**src/rtl/i2c_slave_rx.sv**
```systemverilog
`timescale 1ns/1ps
// Write-only I2C slave: detects START/STOP, ACKs its own write address, deserialises data bytes.
// Latency: bus events act 3 clk after the raw pin edge; rx_valid/rx_data 3 clk after the 8th SCL rise.
// Backpressure: none; rx_valid is a one-cycle strobe and the slave never stretches SCL.
module i2c_slave_rx #(
    parameter logic [6:0] SLAVE_ADDR = 7'h50
) (
    input  logic       clk,
    input  logic       rst,
    input  logic       scl,
    input  logic       sda_in,
    output logic       sda_pull_low,
    output logic [7:0] rx_data,
    output logic       rx_valid,
    output logic       addr_match,
    output logic       stop_seen,
    output logic [7:0] byte_count
);

    typedef enum logic [2:0] {
        S_IDLE,
        S_ADDR,
        S_ADDR_ACK,
        S_DATA,
        S_DATA_ACK,
        S_IGNORE
    } state_t;

    // Synchroniser chain: _m metastable stage, _s synchronised, _p previous for edge detection.
    logic scl_m_q, scl_s_q, scl_p_q, scl_m_d, scl_s_d, scl_p_d;
    logic sda_m_q, sda_s_q, sda_p_q, sda_m_d, sda_s_d, sda_p_d;

    state_t     state_q, state_d;
    logic [2:0] bit_cnt_q, bit_cnt_d;
    logic [6:0] shift_q, shift_d;       // bits already received in the current byte
    logic       pull_q, pull_d;
    logic [7:0] rx_data_q, rx_data_d;
    logic       rx_valid_q, rx_valid_d;
    logic       addr_match_q, addr_match_d;
    logic       stop_seen_q, stop_seen_d;
    logic [7:0] byte_count_q, byte_count_d;

    logic       scl_rise, scl_fall, start_ev, stop_ev;
    logic [7:0] byte_in;

    // Synchroniser next values: shift the raw pins one stage per clock.
    always_comb begin
        scl_m_d = scl;
        scl_s_d = scl_m_q;
        scl_p_d = scl_s_q;
        sda_m_d = sda_in;
        sda_s_d = sda_m_q;
        sda_p_d = sda_s_q;
    end

    // Bus events; START/STOP qualify on the current synchronised SCL level.
    always_comb begin
        scl_rise = scl_s_q & ~scl_p_q;
        scl_fall = ~scl_s_q & scl_p_q;
        start_ev = scl_s_q & sda_p_q & ~sda_s_q;
        stop_ev  = scl_s_q & ~sda_p_q & sda_s_q;
        byte_in  = {shift_q, sda_s_q};
    end

    // Protocol FSM: START/STOP first, then SCL-edge processing per state.
    always_comb begin
        state_d      = state_q;
        bit_cnt_d    = bit_cnt_q;
        shift_d      = shift_q;
        pull_d       = 1'b0;
        rx_data_d    = rx_data_q;
        rx_valid_d   = 1'b0;
        addr_match_d = addr_match_q;
        stop_seen_d  = 1'b0;
        byte_count_d = byte_count_q;

        if (start_ev) begin
            state_d      = S_ADDR;
            bit_cnt_d    = 3'd0;
            shift_d      = 7'd0;
            byte_count_d = 8'd0;
            addr_match_d = 1'b0;
        end else if (stop_ev) begin
            state_d      = S_IDLE;
            bit_cnt_d    = 3'd0;
            shift_d      = 7'd0;
            addr_match_d = 1'b0;
            stop_seen_d  = 1'b1;
        end else begin
            case (state_q)
                S_IDLE: begin
                    bit_cnt_d = 3'd0;
                    shift_d   = 7'd0;
                end
                S_ADDR: begin
                    if (scl_rise) begin
                        shift_d = byte_in[6:0];
                        if (bit_cnt_q == 3'd7) begin
                            bit_cnt_d = 3'd0;
                            if (byte_in[7:1] == SLAVE_ADDR && !byte_in[0]) begin
                                state_d      = S_ADDR_ACK;
                                addr_match_d = 1'b1;
                            end else begin
                                state_d = S_IGNORE;
                            end
                        end else begin
                            bit_cnt_d = bit_cnt_q + 3'd1;
                        end
                    end
                end
                S_ADDR_ACK, S_DATA_ACK: begin
                    // First fall (end of bit 8) grabs SDA, second fall (end of bit 9) lets go.
                    pull_d = pull_q;
                    if (scl_fall) begin
                        if (!pull_q) begin
                            pull_d = 1'b1;
                        end else begin
                            pull_d    = 1'b0;
                            state_d   = S_DATA;
                            bit_cnt_d = 3'd0;
                        end
                    end
                end
                S_DATA: begin
                    if (scl_rise) begin
                        shift_d = byte_in[6:0];
                        if (bit_cnt_q == 3'd7) begin
                            bit_cnt_d  = 3'd0;
                            rx_data_d  = byte_in;
                            rx_valid_d = 1'b1;
                            if (byte_count_q != 8'hFF) begin
                                byte_count_d = byte_count_q + 8'd1;
                            end
                            state_d = S_DATA_ACK;
                        end else begin
                            bit_cnt_d = bit_cnt_q + 3'd1;
                        end
                    end
                end
                S_IGNORE: begin
                    bit_cnt_d = 3'd0;
                end
                default: begin
                    state_d = S_IDLE;
                end
            endcase
        end
    end

    // State and output registers; synchronisers reset to the idle-bus level.
    always_ff @(posedge clk) begin
        if (rst) begin
            scl_m_q      <= 1'b1;
            scl_s_q      <= 1'b1;
            scl_p_q      <= 1'b1;
            sda_m_q      <= 1'b1;
            sda_s_q      <= 1'b1;
            sda_p_q      <= 1'b1;
            state_q      <= S_IDLE;
            bit_cnt_q    <= 3'd0;
            shift_q      <= 7'd0;
            pull_q       <= 1'b0;
            rx_data_q    <= 8'h00;
            rx_valid_q   <= 1'b0;
            addr_match_q <= 1'b0;
            stop_seen_q  <= 1'b0;
            byte_count_q <= 8'd0;
        end else begin
            scl_m_q      <= scl_m_d;
            scl_s_q      <= scl_s_d;
            scl_p_q      <= scl_p_d;
            sda_m_q      <= sda_m_d;
            sda_s_q      <= sda_s_d;
            sda_p_q      <= sda_p_d;
            state_q      <= state_d;
            bit_cnt_q    <= bit_cnt_d;
            shift_q      <= shift_d;
            pull_q       <= pull_d;
            rx_data_q    <= rx_data_d;
            rx_valid_q   <= rx_valid_d;
            addr_match_q <= addr_match_d;
            stop_seen_q  <= stop_seen_d;
            byte_count_q <= byte_count_d;
        end
    end

    assign sda_pull_low = pull_q;
    assign rx_data      = rx_data_q;
    assign rx_valid     = rx_valid_q;
    assign addr_match   = addr_match_q;
    assign stop_seen    = stop_seen_q;
    assign byte_count   = byte_count_q;

endmodule

```
**config.mk**
```make
export PLATFORM = ihp-sg13g2
export DESIGN_NAME = i2c_slave_rx
export DESIGN_NICKNAME = d
export VERILOG_FILES = /design/src/rtl/i2c_slave_rx.sv
export SDC_FILE = /design/constraint.sdc
export NUM_CORES = 1
export LEC_CHECK = 0
export BUFFER_PORTS_ARGS = -buffer_cell sg13g2_buf_2
export CAP_MARGIN = 20
export CORE_MARGIN = 20
export CORE_UTILIZATION = 52
export DETAILED_ROUTE_END_ITERATION = 8
export HOLD_SLACK_MARGIN = 0.12
export PLACE_DENSITY = 0.87
export SKIP_CTS_REPAIR_TIMING = 1
export SLEW_MARGIN = 20
export SYNTH_ARGS = -nofsm -noshare
export SYNTH_HDL_FRONTEND = slang
export SYNTH_SLANG_ARGS = --single-unit
```
**constraint.sdc**
```tcl
create_clock -name clk -period 1.1 [get_ports clk]
set_input_delay 0.22 -clock clk [delete_from_list [all_inputs] [get_ports clk]]
set_output_delay 0.22 -clock clk [all_outputs]
set_load 0.02 [all_outputs]
```
---- Yosys cells after proc, flatten, opt, wreduce, memory -nomap -nowiden ----
Index checks and enable logic that the tools add are counted.
word-level totals
  register bits after elaboration ......... 39
  output and inout port bits .............. 20
  input bits .............................. 4
operators by class
  multiplexer cells ....................... 20
  bitwise gates (word level) .............. 16
  equality and inequality tests ........... 22
  reductions and logical operators ........ 19
  $add $sub $neg .......................... 2
operator list
  cell                   number
  $mux W3                11
  $ne A4 B4 Y1 const B   6
  $pmux W7 S2            1
  $reduce_and A7 Y1      2
  $ne A2 B2 Y1 const B   6
  $pmux W3 S4            1
  $not A1 Y1             10
  $reduce_and A5 Y1      2
  $eq A3 B3 Y1 const B   3
  $pmux W3 S3            1
  $add A8 B1 Y8 const B  1
  $ne A8 B8 Y1 const B   1
  $reduce_and A4 Y1      2
  $reduce_or A2 Y1       4
  $eq A7 B7 Y1 const B   1
  $mux W7                1
  $and A1 B1 Y1          6
  $eq A3 B2 Y1 const B   2
  $mux W1                5
  $reduce_or A5 Y1       1
  $reduce_or A4 Y1       1
  $add A3 B1 Y3 const B  1
  $eq A3 B1 Y1 const B   1
  $logic_not A3 Y1       1
  8 further kinds        8

---- Longest topological paths before layout ----
Gate-level depths: netlist (run 1).
  word-level depth ........................ 8
  depth in mapped cells ................... 7

---- Worst setup path after synthesis (run 1) ----
No wires, ideal clock.
  kind .................................... reg2reg
  from .................................... reg state_q[2]
  to ...................................... reg byte_count_q[6] (netlist: byte_count[6])
  arrival ................................. 1.054 ns
  clock period less this slack ............ 1.178 ns
  path slack .............................. -0.078 ns
  cell stages (with the launch flop) ...... 6
  required time ........................... 0.976 ns
  path buffers ............................ 0
  library setup time ...................... 0.124 ns
  cell sequence ........................... dfrbpq_1 -> nand2b_2 -> nor4_2 -> and4_1 -> and4_1 -> nor3_1
between the ends
  longest elaborated chain between the ends .. 2
RTL lines
  item                                RTL line  text
  from (decl)                         33        state_t state_q, state_d;
  from (signal assigned)              175       state_q <= state_d;
  $eq A3 B2 Y1                        90        case (state_q)
  $reduce_and A5 Y1 (no source line)  --
  to (signal assigned)                183       byte_count_q <= byte_count_d;
  to (decl)                           41        logic [7:0] byte_count_q, byte_count_d;
No other way between the ends.
A chain may end at the register's enable or synchronous reset.

---- Worst setup path after layout (run 1) ----
  from .................................... reg bit_cnt_q[0]
  to ...................................... reg byte_count_q[6] (netlist: byte_count[6])
between the ends
  longest elaborated chain between the ends .. 2
RTL lines
  item                                RTL line  text
  from (decl)                         34        logic [2:0] bit_cnt_q, bit_cnt_d;
  from (signal assigned)              176       bit_cnt_q <= bit_cnt_d;
  $eq A3 B3 Y1                        127       if (bit_cnt_q == 3'd7) begin
  $reduce_and A5 Y1 (no source line)  --
No other way between the ends.

==> results of run 1 <==
## layout make-up
| type | count | area (um2) | share of cell area (%) |
|---|---|---|---|
| clock inverters | 1 | 5.44 | 0.124 |
| inverters | 7 | 39.9 | 0.913 |
| flip-flops and latches | 39 | 1920 | 43.8 |
| multi-input cells | 146 | 1480 | 33.9 |
| tie cells | 39 | 283 | 6.47 |
| repair buffers | 54 | 470 | 10.7 |
| clock buffers | 15 | 174 | 3.98 |
## sequential cells by signal (all words and copies together) (netlist names), 3 cells and up
name        flops
rx_data         8
bit_cnt_q       3
byte_count      8
shift_q         7
state_q         3
## through the flow
step                      instance area (um2)  TNS (ns)  instances
after floorplan                          3750    -0.422        237
after global placement                   4110         0        283
after detailed placement                 4110    -0.110        283
after CTS                                4290    -0.237        299
after global routing                     4370     -1.78        301
final                                    4370    -0.528        301
## cell usage in the layout (no fill, tap or decap), drive strengths merged, types with 7 or more instances in the layout
cell    count
a21oi      24
buf        69
dfrbpq     39
inv         8
mux2        8
nand2      21
nand2b      7
nor2       15
nor2b      12
nor3       13
o21ai       9
or2         7
tiehi      39
## cell families after synthesis
group           synth area share (%)
simple gates                    25.6
compound gates                  10.9
flops                           55.2
buf+inv                         3.04
mux                             4.20
xor+xnor                       0.839
other cells                    0.210
## routing by layer
metal	wire [um]	vias up	global-route usage [%]
Metal5	0	-	0
Metal4	275	0	0.326
Metal3	2610	48	9.66
Metal2	3250	729	15.3
Metal1	-	887	-
## power by group
part | internal (W) | switching, W | total [W]
combinational | 0.0000254 | 0.0000547 | 0.0000802
sequential | 0.00190 | 0.00000349 | 0.00191
clock | 0.000363 | 0.000325 | 0.000688
total | 0.00229 | 0.000383 | 0.00268
## worst paths after layout
kind,startpoint,to,cells after the start
worst min-delay path,scl,scl_m_q$_SDFF_PP1_,2
worst max register to register,bit_cnt_q[0]$_SDFFE_PP0P_,byte_count[6]$_SDFFE_PP0P_,5
worst max-delay path,bit_cnt_q[0]$_SDFFE_PP0P_,byte_count[6]$_SDFFE_PP0P_,5
worst min register to register,addr_match$_SDFFE_PP0P_,addr_match$_SDFFE_PP0P_,2
==> impl_metrics.yaml, run 1 <==
run_status:
  outcome: "finished, violations left"
  failed_checks: "negative setup slack"
clocking:
  worstSkewPairLatency_ns: 0.23
  h-tree-depth: 3
  total_cts_buffers: 9
  tritoncts: "built"
  clock-sinks: 39
  cts-root-to-sink-buffers: 2
  cts-root-buf: "sg13g2_buf_4"
  worst_setup_hold_path_clk_slew_ns: 0.04
worst_setup_path:
  cp-start-kind: "flip-flop"
  setup.reg_to_reg.worst_slack_ns: -0.07
  worst_ep_required_time_ns: 1.20
  critical-path-max-stage-delay_ns: 0.27
  crit_type: "reg2reg"
  critPathMaxFanout: 5
  number_of_buffer_and_inverter_stages_on_the_critical_path: 0
  critical_path.cell_chain: "nand4_1 > nor4_2 > and4_2 > and4_1 > nor3_1"
  crit_family: "simple AND/OR/NAND/NOR gates"
  critical_path.endpoint_type: "flip-flop"
  worstPathArrival_ns: 1.27
  critical-path-slowest-cell: "sg13g2_and4_2"
die:
  io_pins: 24
  floorplan.initialDensity_pct: 56.4
  dieWidth_um: 122
  tapcell.inserted: 0
  die_area_um2: 14800
  core-area_um2: 6130
  num_rows: 20
  die_height_um: 122
synth:
  syn_area_um2: 3460
  ys_seq_area_share_pct: 55.2
  synth_commonest_cells: "sg13g2_dfrbpq_1 (39), sg13g2_a21oi_1 (24), sg13g2_nand2_1 (21)"
  yosys_warnings: 1
  post_synth_num_cell_types: 28
  synthDominantAreaCellType: "sg13g2_dfrbpq_1"
  yosys_register_bits: 39
  yosys.area.top_type_share_pct: 55.2
  yosys-top-cells-area: "sg13g2_dfrbpq_1 (55%), sg13g2_a21oi_1 (6.3%), sg13g2_nand2_1 (4.4%)"
  count_leader_synth: "sg13g2_dfrbpq_1"
  mean_post_synth_cell_area_um2: 17.4
  dominantRegCellSynth: "sg13g2_dfrbpq_1"
  synthesis.instances: 199
timing:
  setup_violations: 13
  worst_slack_ns: -0.0696
  maxSlewViolCount: 0
  fanout_violations: 0
  final_hold_viol_count: 0
  slew_headroom_pct: 92.9
  timing.clock.skew_ns: 0.00539
  grt_setup_unrepaired: "yes"
  final_min_period_ns: 1.17
  hold-worst-slack_ns: 0.158
  final.period_utilization_pct: 106
  worstMarginPinSlew_ns: 0.177
  max_freq_mhz: 855
final_layout:
  antenna-diode-count: 0
  post_route_cells_drive_above_1_share_pct: 19.6
  nNetsFinal: 300
  final_util_pct: 71.3
  final.fill_count: 283
  layout_area_overhead_pct: 26.4
routing:
  drc_errors: 0
  routedWlPerCell_um: 20.4
  detailedRoute.firstIterationViolations: 132
  number_of_iterations_in_the_first_detailed_routing_pass: 4
  route.antenna.remaining_nets: 0
  wirelength_um: 6130
  via_count: 1664
  routed_via_density: 5.53
grt:
  grt_antenna_before_repair: 0
  number_of_global_route_vias_before_repair: 1637
  grt_start_max_net_pins: 9
  residual_overflow_from_global_routing: 0
  grt_usage_pct: 6.15
  global_route_wire_length_before_repair_um: 9810
placement:
  place_congestion: 0.478
  dpl.hpwl_um: 4640
  port_buffers: 23
  preCtsSetupSlack_ns: -0.0454
flow_run:
  max_cap_violations: 0
power:
  vdd_drop_max_v: 0.00620
  final_total_power_w: 0.00268
  power.density_cell_area_nw_per_um2: 612
  cellLeakagePower_nw: 134
worst_hold_path:
  holdCritPathClass: "in2reg"
Note: power is estimated with default switching activity, not from simulation.
==> inputs of run 2 (changes only) <==
Settings changed: CORE_ASPECT_RATIO from default to 0.8, RECOVER_POWER from default to 25.
==> run 2 against run 1 <==
  * The flow still finishes with violations (negative setup slack)
  * Final cell count grew 3.3%
  * Die area grew 0.28%
  * Routed wire length grew 6.3%
  * Sequential share of layout area shrank 0.88 points
  * Global-route usage grew 0.089 points
  * Count of clock-buffer cells in the layout is the same
  * Sequential power is essentially flat
==> impl_metrics.yaml, run 2 (synthesis gave the netlist of run 1 again) <==
die:
  die_height_um: 113
  tapcell.inserted: 0
  floorplan.initialDensity_pct: 56.1
  io_pins: 24
  dieWidth_um: 131
  die_area_um2: 14800
  num_rows: 18
  core-area_um2: 6170
final_layout:
  layout_area_overhead_pct: 28.7
  antenna-diode-count: 0
  most-common-layout-cells: "sg13g2_buf_1 (40), sg13g2_tiehi (39), sg13g2_dfrbpq_1 (38)"
  nNetsFinal: 310
  final_common_cell: "sg13g2_buf_1"
  post_route_cells_drive_above_1_share_pct: 18.0
  final.fill_count: 287
clocking:
  total_cts_buffers: 9
  h-tree-depth: 3
  cts-root-buf: "sg13g2_buf_4"
  clock-sinks: 39
  tritoncts: "built"
  worst_setup_hold_path_clk_slew_ns: 0.04
  worstSkewPairLatency_ns: 0.23
  cts-root-to-sink-buffers: 2
grt:
  grt_start_max_net_pins: 9
  grt_usage_pct: 6.24
  number_of_global_route_vias_before_repair: 1674
  grt_use_metal4_pct: 0.131
  global_route.usage.metal3_pct: 9.35
  grt-busiest-layer: "Metal2"
  global_route_wire_length_before_repair_um: 10200
  residual_overflow_from_global_routing: 0
  grtUsagemetal2_pct: 16.6
  grt_antenna_before_repair: 0
worst_hold_path:
  holdCritPathClass: "in2reg"
timing:
  final.period_utilization_pct: 109
  final_hold_viol_count: 0
  maxSlewViolCount: 0
  final_min_period_ns: 1.20
  setup_violations: 14
  worst_slack_ns: -0.0954
  max_freq_mhz: 837
  grt_setup_unrepaired: "yes"
  timing.clock.skew_ns: 0.00948
  totalNegativeSetupSlack_ns: -0.577
  fanout_violations: 0
  worstMarginPinSlew_ns: 0.202
  slew_headroom_pct: 91.9
placement:
  place_congestion: 0.487
  preCtsSetupSlack_ns: -0.0611
  port_buffers: 23
  dpl.hpwl_um: 4800
power:
  share_seq_of_total_power_pct: 70.8
  power.density_cell_area_nw_per_um2: 604
  cellLeakagePower_nw: 130
  switchingPower_w: 0.000401
  vdd_drop_max_v: 0.00540
  clockPowerShare_pct: 26.2
  p_comb_share_pct: 3.1
  netSwitchingFraction_pct: 14.9
  intPower_w: 0.00229
routing:
  detailedRoute.firstIterationViolations: 85
  number_of_iterations_in_the_first_detailed_routing_pass: 4
  via_count: 1738
  wirelength_um: 6520
  drc_errors: 0
  routedWlPerCell_um: 20.9
  route.antenna.remaining_nets: 0
  routed_via_density: 5.59
run_status:
  failed_checks: "negative setup slack"
  outcome: "finished, violations left"
worst_setup_path:
  crit_type: "reg2reg"
  critPathMaxFanout: 5
  worstPathArrival_ns: 1.30
  critical_path.endpoint_type: "flip-flop"
  cp-start-kind: "flip-flop"
  worst_ep_required_time_ns: 1.21
flow_run:
  max_cap_violations: 0
## run 2: layout make-up
class / count / area, um2 / share of cell area [%]
Sequential cell: 39 / 1910 / 42.9
Multi-Input combinational cell: 146 / 1500 / 33.8
Timing Repair Buffer: 64 / 535 / 12.0
Tie cell: 39 / 283 / 6.35
Clock buffer: 15 / 174 / 3.91
Inverter: 7 / 39.9 / 0.896
Clock inverter: 1 / 5.44 / 0.122
## run 2: per-layer routing
metal   vias to the layer above  wire (um)
Metal2                      767       3460
Metal1                      899          -
Metal5                        -          2
Metal4                        2        304
Metal3                       70       2750
## run 2: power by group through the flow
| stage | Sequential [W] | Clock [W] | Combinational (W) |
|---|---|---|---|
| 3_5_place_dp | 0.00193 | 0 | 0.0000764 |
| 4_1_cts | 0.00191 | 0.000719 | 0.0000769 |
| 2_1_floorplan | 0.00193 | 0 | 0.0000484 |
| 6_report | 0.00191 | 0.000705 | 0.0000822 |
| 3_3_place_gp | 0.00193 | 0 | 0.0000734 |
| 5_1_grt | 0.00190 | 0.000768 | 0.0000934 |
## run 2: metrics by stage
step | utilization, % | instance area, um2 | total power (W) | cells | hold WS, ns
detailed placement | 67.4 | 4160 | 0.00201 | 289 | 0.277
floorplan | - | 3750 | 0.00198 | 237 | 0.266
global placement | 67.4 | 4160 | 0.00200 | 289 | 0.269
finish | 72.2 | 4450 | 0.00269 | 311 | 0.157
CTS | 70.3 | 4340 | 0.00270 | 305 | 0.148
global route | 72.2 | 4450 | 0.00277 | 311 | 0.136
## run 2: worst paths after layout
path | start | endpoint | slack [ns] | depth (start not counted)
max reg2reg | bit_cnt_q[0]$_SDFFE_PP0P_ | byte_count[6]$_SDFFE_PP0P_ | -0.1 | 6
min | scl | scl_m_q$_SDFF_PP1_ | 0.16 | 2
min reg2reg | addr_match$_SDFFE_PP0P_ | addr_match$_SDFFE_PP0P_ | 0.29 | 2
max | bit_cnt_q[0]$_SDFFE_PP0P_ | byte_count[6]$_SDFFE_PP0P_ | -0.1 | 6
## run 2: worst max-delay path, cell delays in order, from the launching register on
cell and delay [ns]:
sg13g2_dfrbpq_1 0.19, sg13g2_nand4_1 0.15, sg13g2_nor4_2 0.22, sg13g2_buf_1 0.12
sg13g2_and4_2 0.20, sg13g2_and4_1 0.17, sg13g2_nor3_1 0.03
==> inputs of run 3 (changes only) <==
Clock period 1.1 ns to 1.01 ns, I/O delays scaled along.
==> run 3 against run 2 <==
  * The run still ends with negative setup slack unresolved
  * Clock skew fell by 0.0019 ns
  * Die area did not move
  * Clock power rose by 6.5%
  * Sequential power rose by 9%
  * First-iteration DRC count fell by 22%
  * Critical endpoint is now rx_data[4]$_SDFFE_PP0P_
  * Largest cell class unchanged
  * Sequential share of layout area fell by 1.5 points
==> impl_metrics.yaml, run 3 (synthesis gave the netlist of run 1 again) <==
run_status:
  outcome: "finished, violations left"
  failed_checks: "negative setup slack"
worst_setup_path:
  critPathMaxFanout: 8
  r2r_end: "rx_data[4]$_SDFFE_PP0P_"
  worst_ep_required_time_ns: 1.10
  critical_path.endpoint_type: "flip-flop"
  setup.reg_to_reg.worst_slack_ns: -0.12
  crit_type: "reg2reg"
  worstPathArrival_ns: 1.22
  reg_to_reg_critical_path_startpoint: "state_q[2]$_SDFFE_PP0P_"
  critical_path.cell_chain: "nand2b_2 > nor4_2 > nand2b_1 > buf_4 > mux2_1 > nor2b_1"
  critical-path-slowest-cell: "sg13g2_nor4_2"
  cp-start-kind: "flip-flop"
  critical-path-max-stage-delay_ns: 0.21
  reg2reg_depth: 6
die:
  core-area_um2: 6170
  die_height_um: 113
  die_area_um2: 14800
  tapcell.inserted: 0
  io_pins: 24
  dieWidth_um: 131
  floorplan.initialDensity_pct: 56.1
  num_rows: 18
power:
  final_total_power_w: 0.00293
  vdd_drop_max_v: 0.00439
  cellLeakagePower_nw: 121
  power.density_cell_area_nw_per_um2: 633
placement:
  placedInstanceArea_um2: 4290
  preCtsSetupSlack_ns: -0.0967
  port_buffers: 23
  place_congestion: 0.490
  numPlacedInstances: 307
  dpl.hpwl_um: 4920
worst_hold_path:
  hp-start: "sda_in"
  holdCritPathClass: "in2reg"
  min_to: "sda_m_q$_SDFF_PP1_"
  worstHoldPathCells: 2
timing:
  worstMarginPinSlew_ns: 0.203
  maxSlewViolCount: 0
  totalNegativeSetupSlack_ns: -1.46
  max_freq_mhz: 883
  worst_slack_ns: -0.122
  setup_violations: 20
  final.period_utilization_pct: 112
  slew_headroom_pct: 91.9
  final_hold_viol_count: 0
  grt_setup_unrepaired: "yes"
  final_min_period_ns: 1.13
  fanout_violations: 0
  timing.clock.skew_ns: 0.00755
final_layout:
  final_area_um2: 4630
  most-common-layout-cells: "sg13g2_buf_1 (47), sg13g2_tiehi (39), sg13g2_dfrbpq_1 (36)"
  fin_cells: 326
  final_common_cell: "sg13g2_buf_1"
  nNetsFinal: 325
  antenna-diode-count: 0
  post_route_cells_drive_above_1_share_pct: 22.1
  layout_area_overhead_pct: 33.7
routing:
  drc_errors: 0
  routedWlPerCell_um: 20.2
  route.antenna.remaining_nets: 0
  detailedRoute.firstIterationViolations: 66
  number_of_iterations_in_the_first_detailed_routing_pass: 4
  wirelength_um: 6570
  via_count: 1738
  routed_via_density: 5.33
clocking:
  worst_setup_hold_path_clk_slew_ns: 0.04
  cts-root-buf: "sg13g2_buf_4"
  tritoncts: "built"
  h-tree-depth: 3
  total_cts_buffers: 9
  cts-root-to-sink-buffers: 2
  clock-sinks: 39
  worstSkewPairLatency_ns: 0.23
grt:
  grt_antenna_before_repair: 0
  grt_start_max_net_pins: 9
  number_of_global_route_vias_before_repair: 1748
  residual_overflow_from_global_routing: 0
  global_route_wire_length_before_repair_um: 10300
  grt_usage_pct: 6.24
flow_run:
  max_cap_violations: 0
-- run 3: cell types whose count changed in the layout (fill, tap and decap cells not counted), sizes merged --
cell	previous run	this run
buf	79	94
-- run 3: worst max path at each step --
stage / slack [ns] / startpoint / to
final: -0.12 / state_q[2]$_SDFFE_PP0P_ / rx_data[4]$_SDFFE_PP0P_
after global routing: -0.16 / state_q[2]$_SDFFE_PP0P_ / byte_count[3]$_SDFFE_PP0P_
after CTS: -0.11 / state_q[2]$_SDFFE_PP0P_ / byte_count[3]$_SDFFE_PP0P_
after detailed placement: -0.1 / state_q[2]$_SDFFE_PP0P_ / byte_count[3]$_SDFFE_PP0P_
after global placement: -0.05 / state_q[2]$_SDFFE_PP0P_ / byte_count[3]$_SDFFE_PP0P_
after floorplan: -0.15 / state_q[2]$_SDFFE_PP0P_ / byte_count[6]$_SDFFE_PP0P_
-- run 3: critical path, delay by kind of cell (launching register included) --
family                 cells  cell delay, ns
flip-flops                 1            0.19
multiplexers               1            0.14
AND/OR/NAND/NOR            4            0.56
buffers and inverters      1            0.12
-- run 3: routing by layer --
metal	global-route usage (%)	up-vias	routed length (um)
Metal1	-	931	-
Metal2	16.2	753	3600
Metal3	9.68	54	2720
Metal4	0	0	256
Metal5	0	-	0
-- run 3: layout make-up --
cell class / count / area, um2
repair buffers: 79 / 673
fillers: 278 / 1550
clock buffers: 15 / 174
multi-input cells: 146 / 1540
flip-flops and latches: 39 / 1920
tie cells: 39 / 283
clock inverters: 1 / 5.44
inverters: 7 / 38.1
-- run 3: metrics by stage --
stage | utilization (%) | hold slack, ns
global placement | 69.6 | 0.269
detailed placement | 69.6 | 0.277
CTS | 72.5 | 0.132
finish | 75.0 | 0.142
global route | 75.0 | 0.125
floorplan | - | 0.266
-- run 3: power breakdown --
| group | switching [W] | internal (W) |
|---|---|---|
| Clock | 0.000355 | 0.000396 |
| Sequential | 0.00000330 | 0.00207 |
| Combinational | 0.0000641 | 0.0000358 |
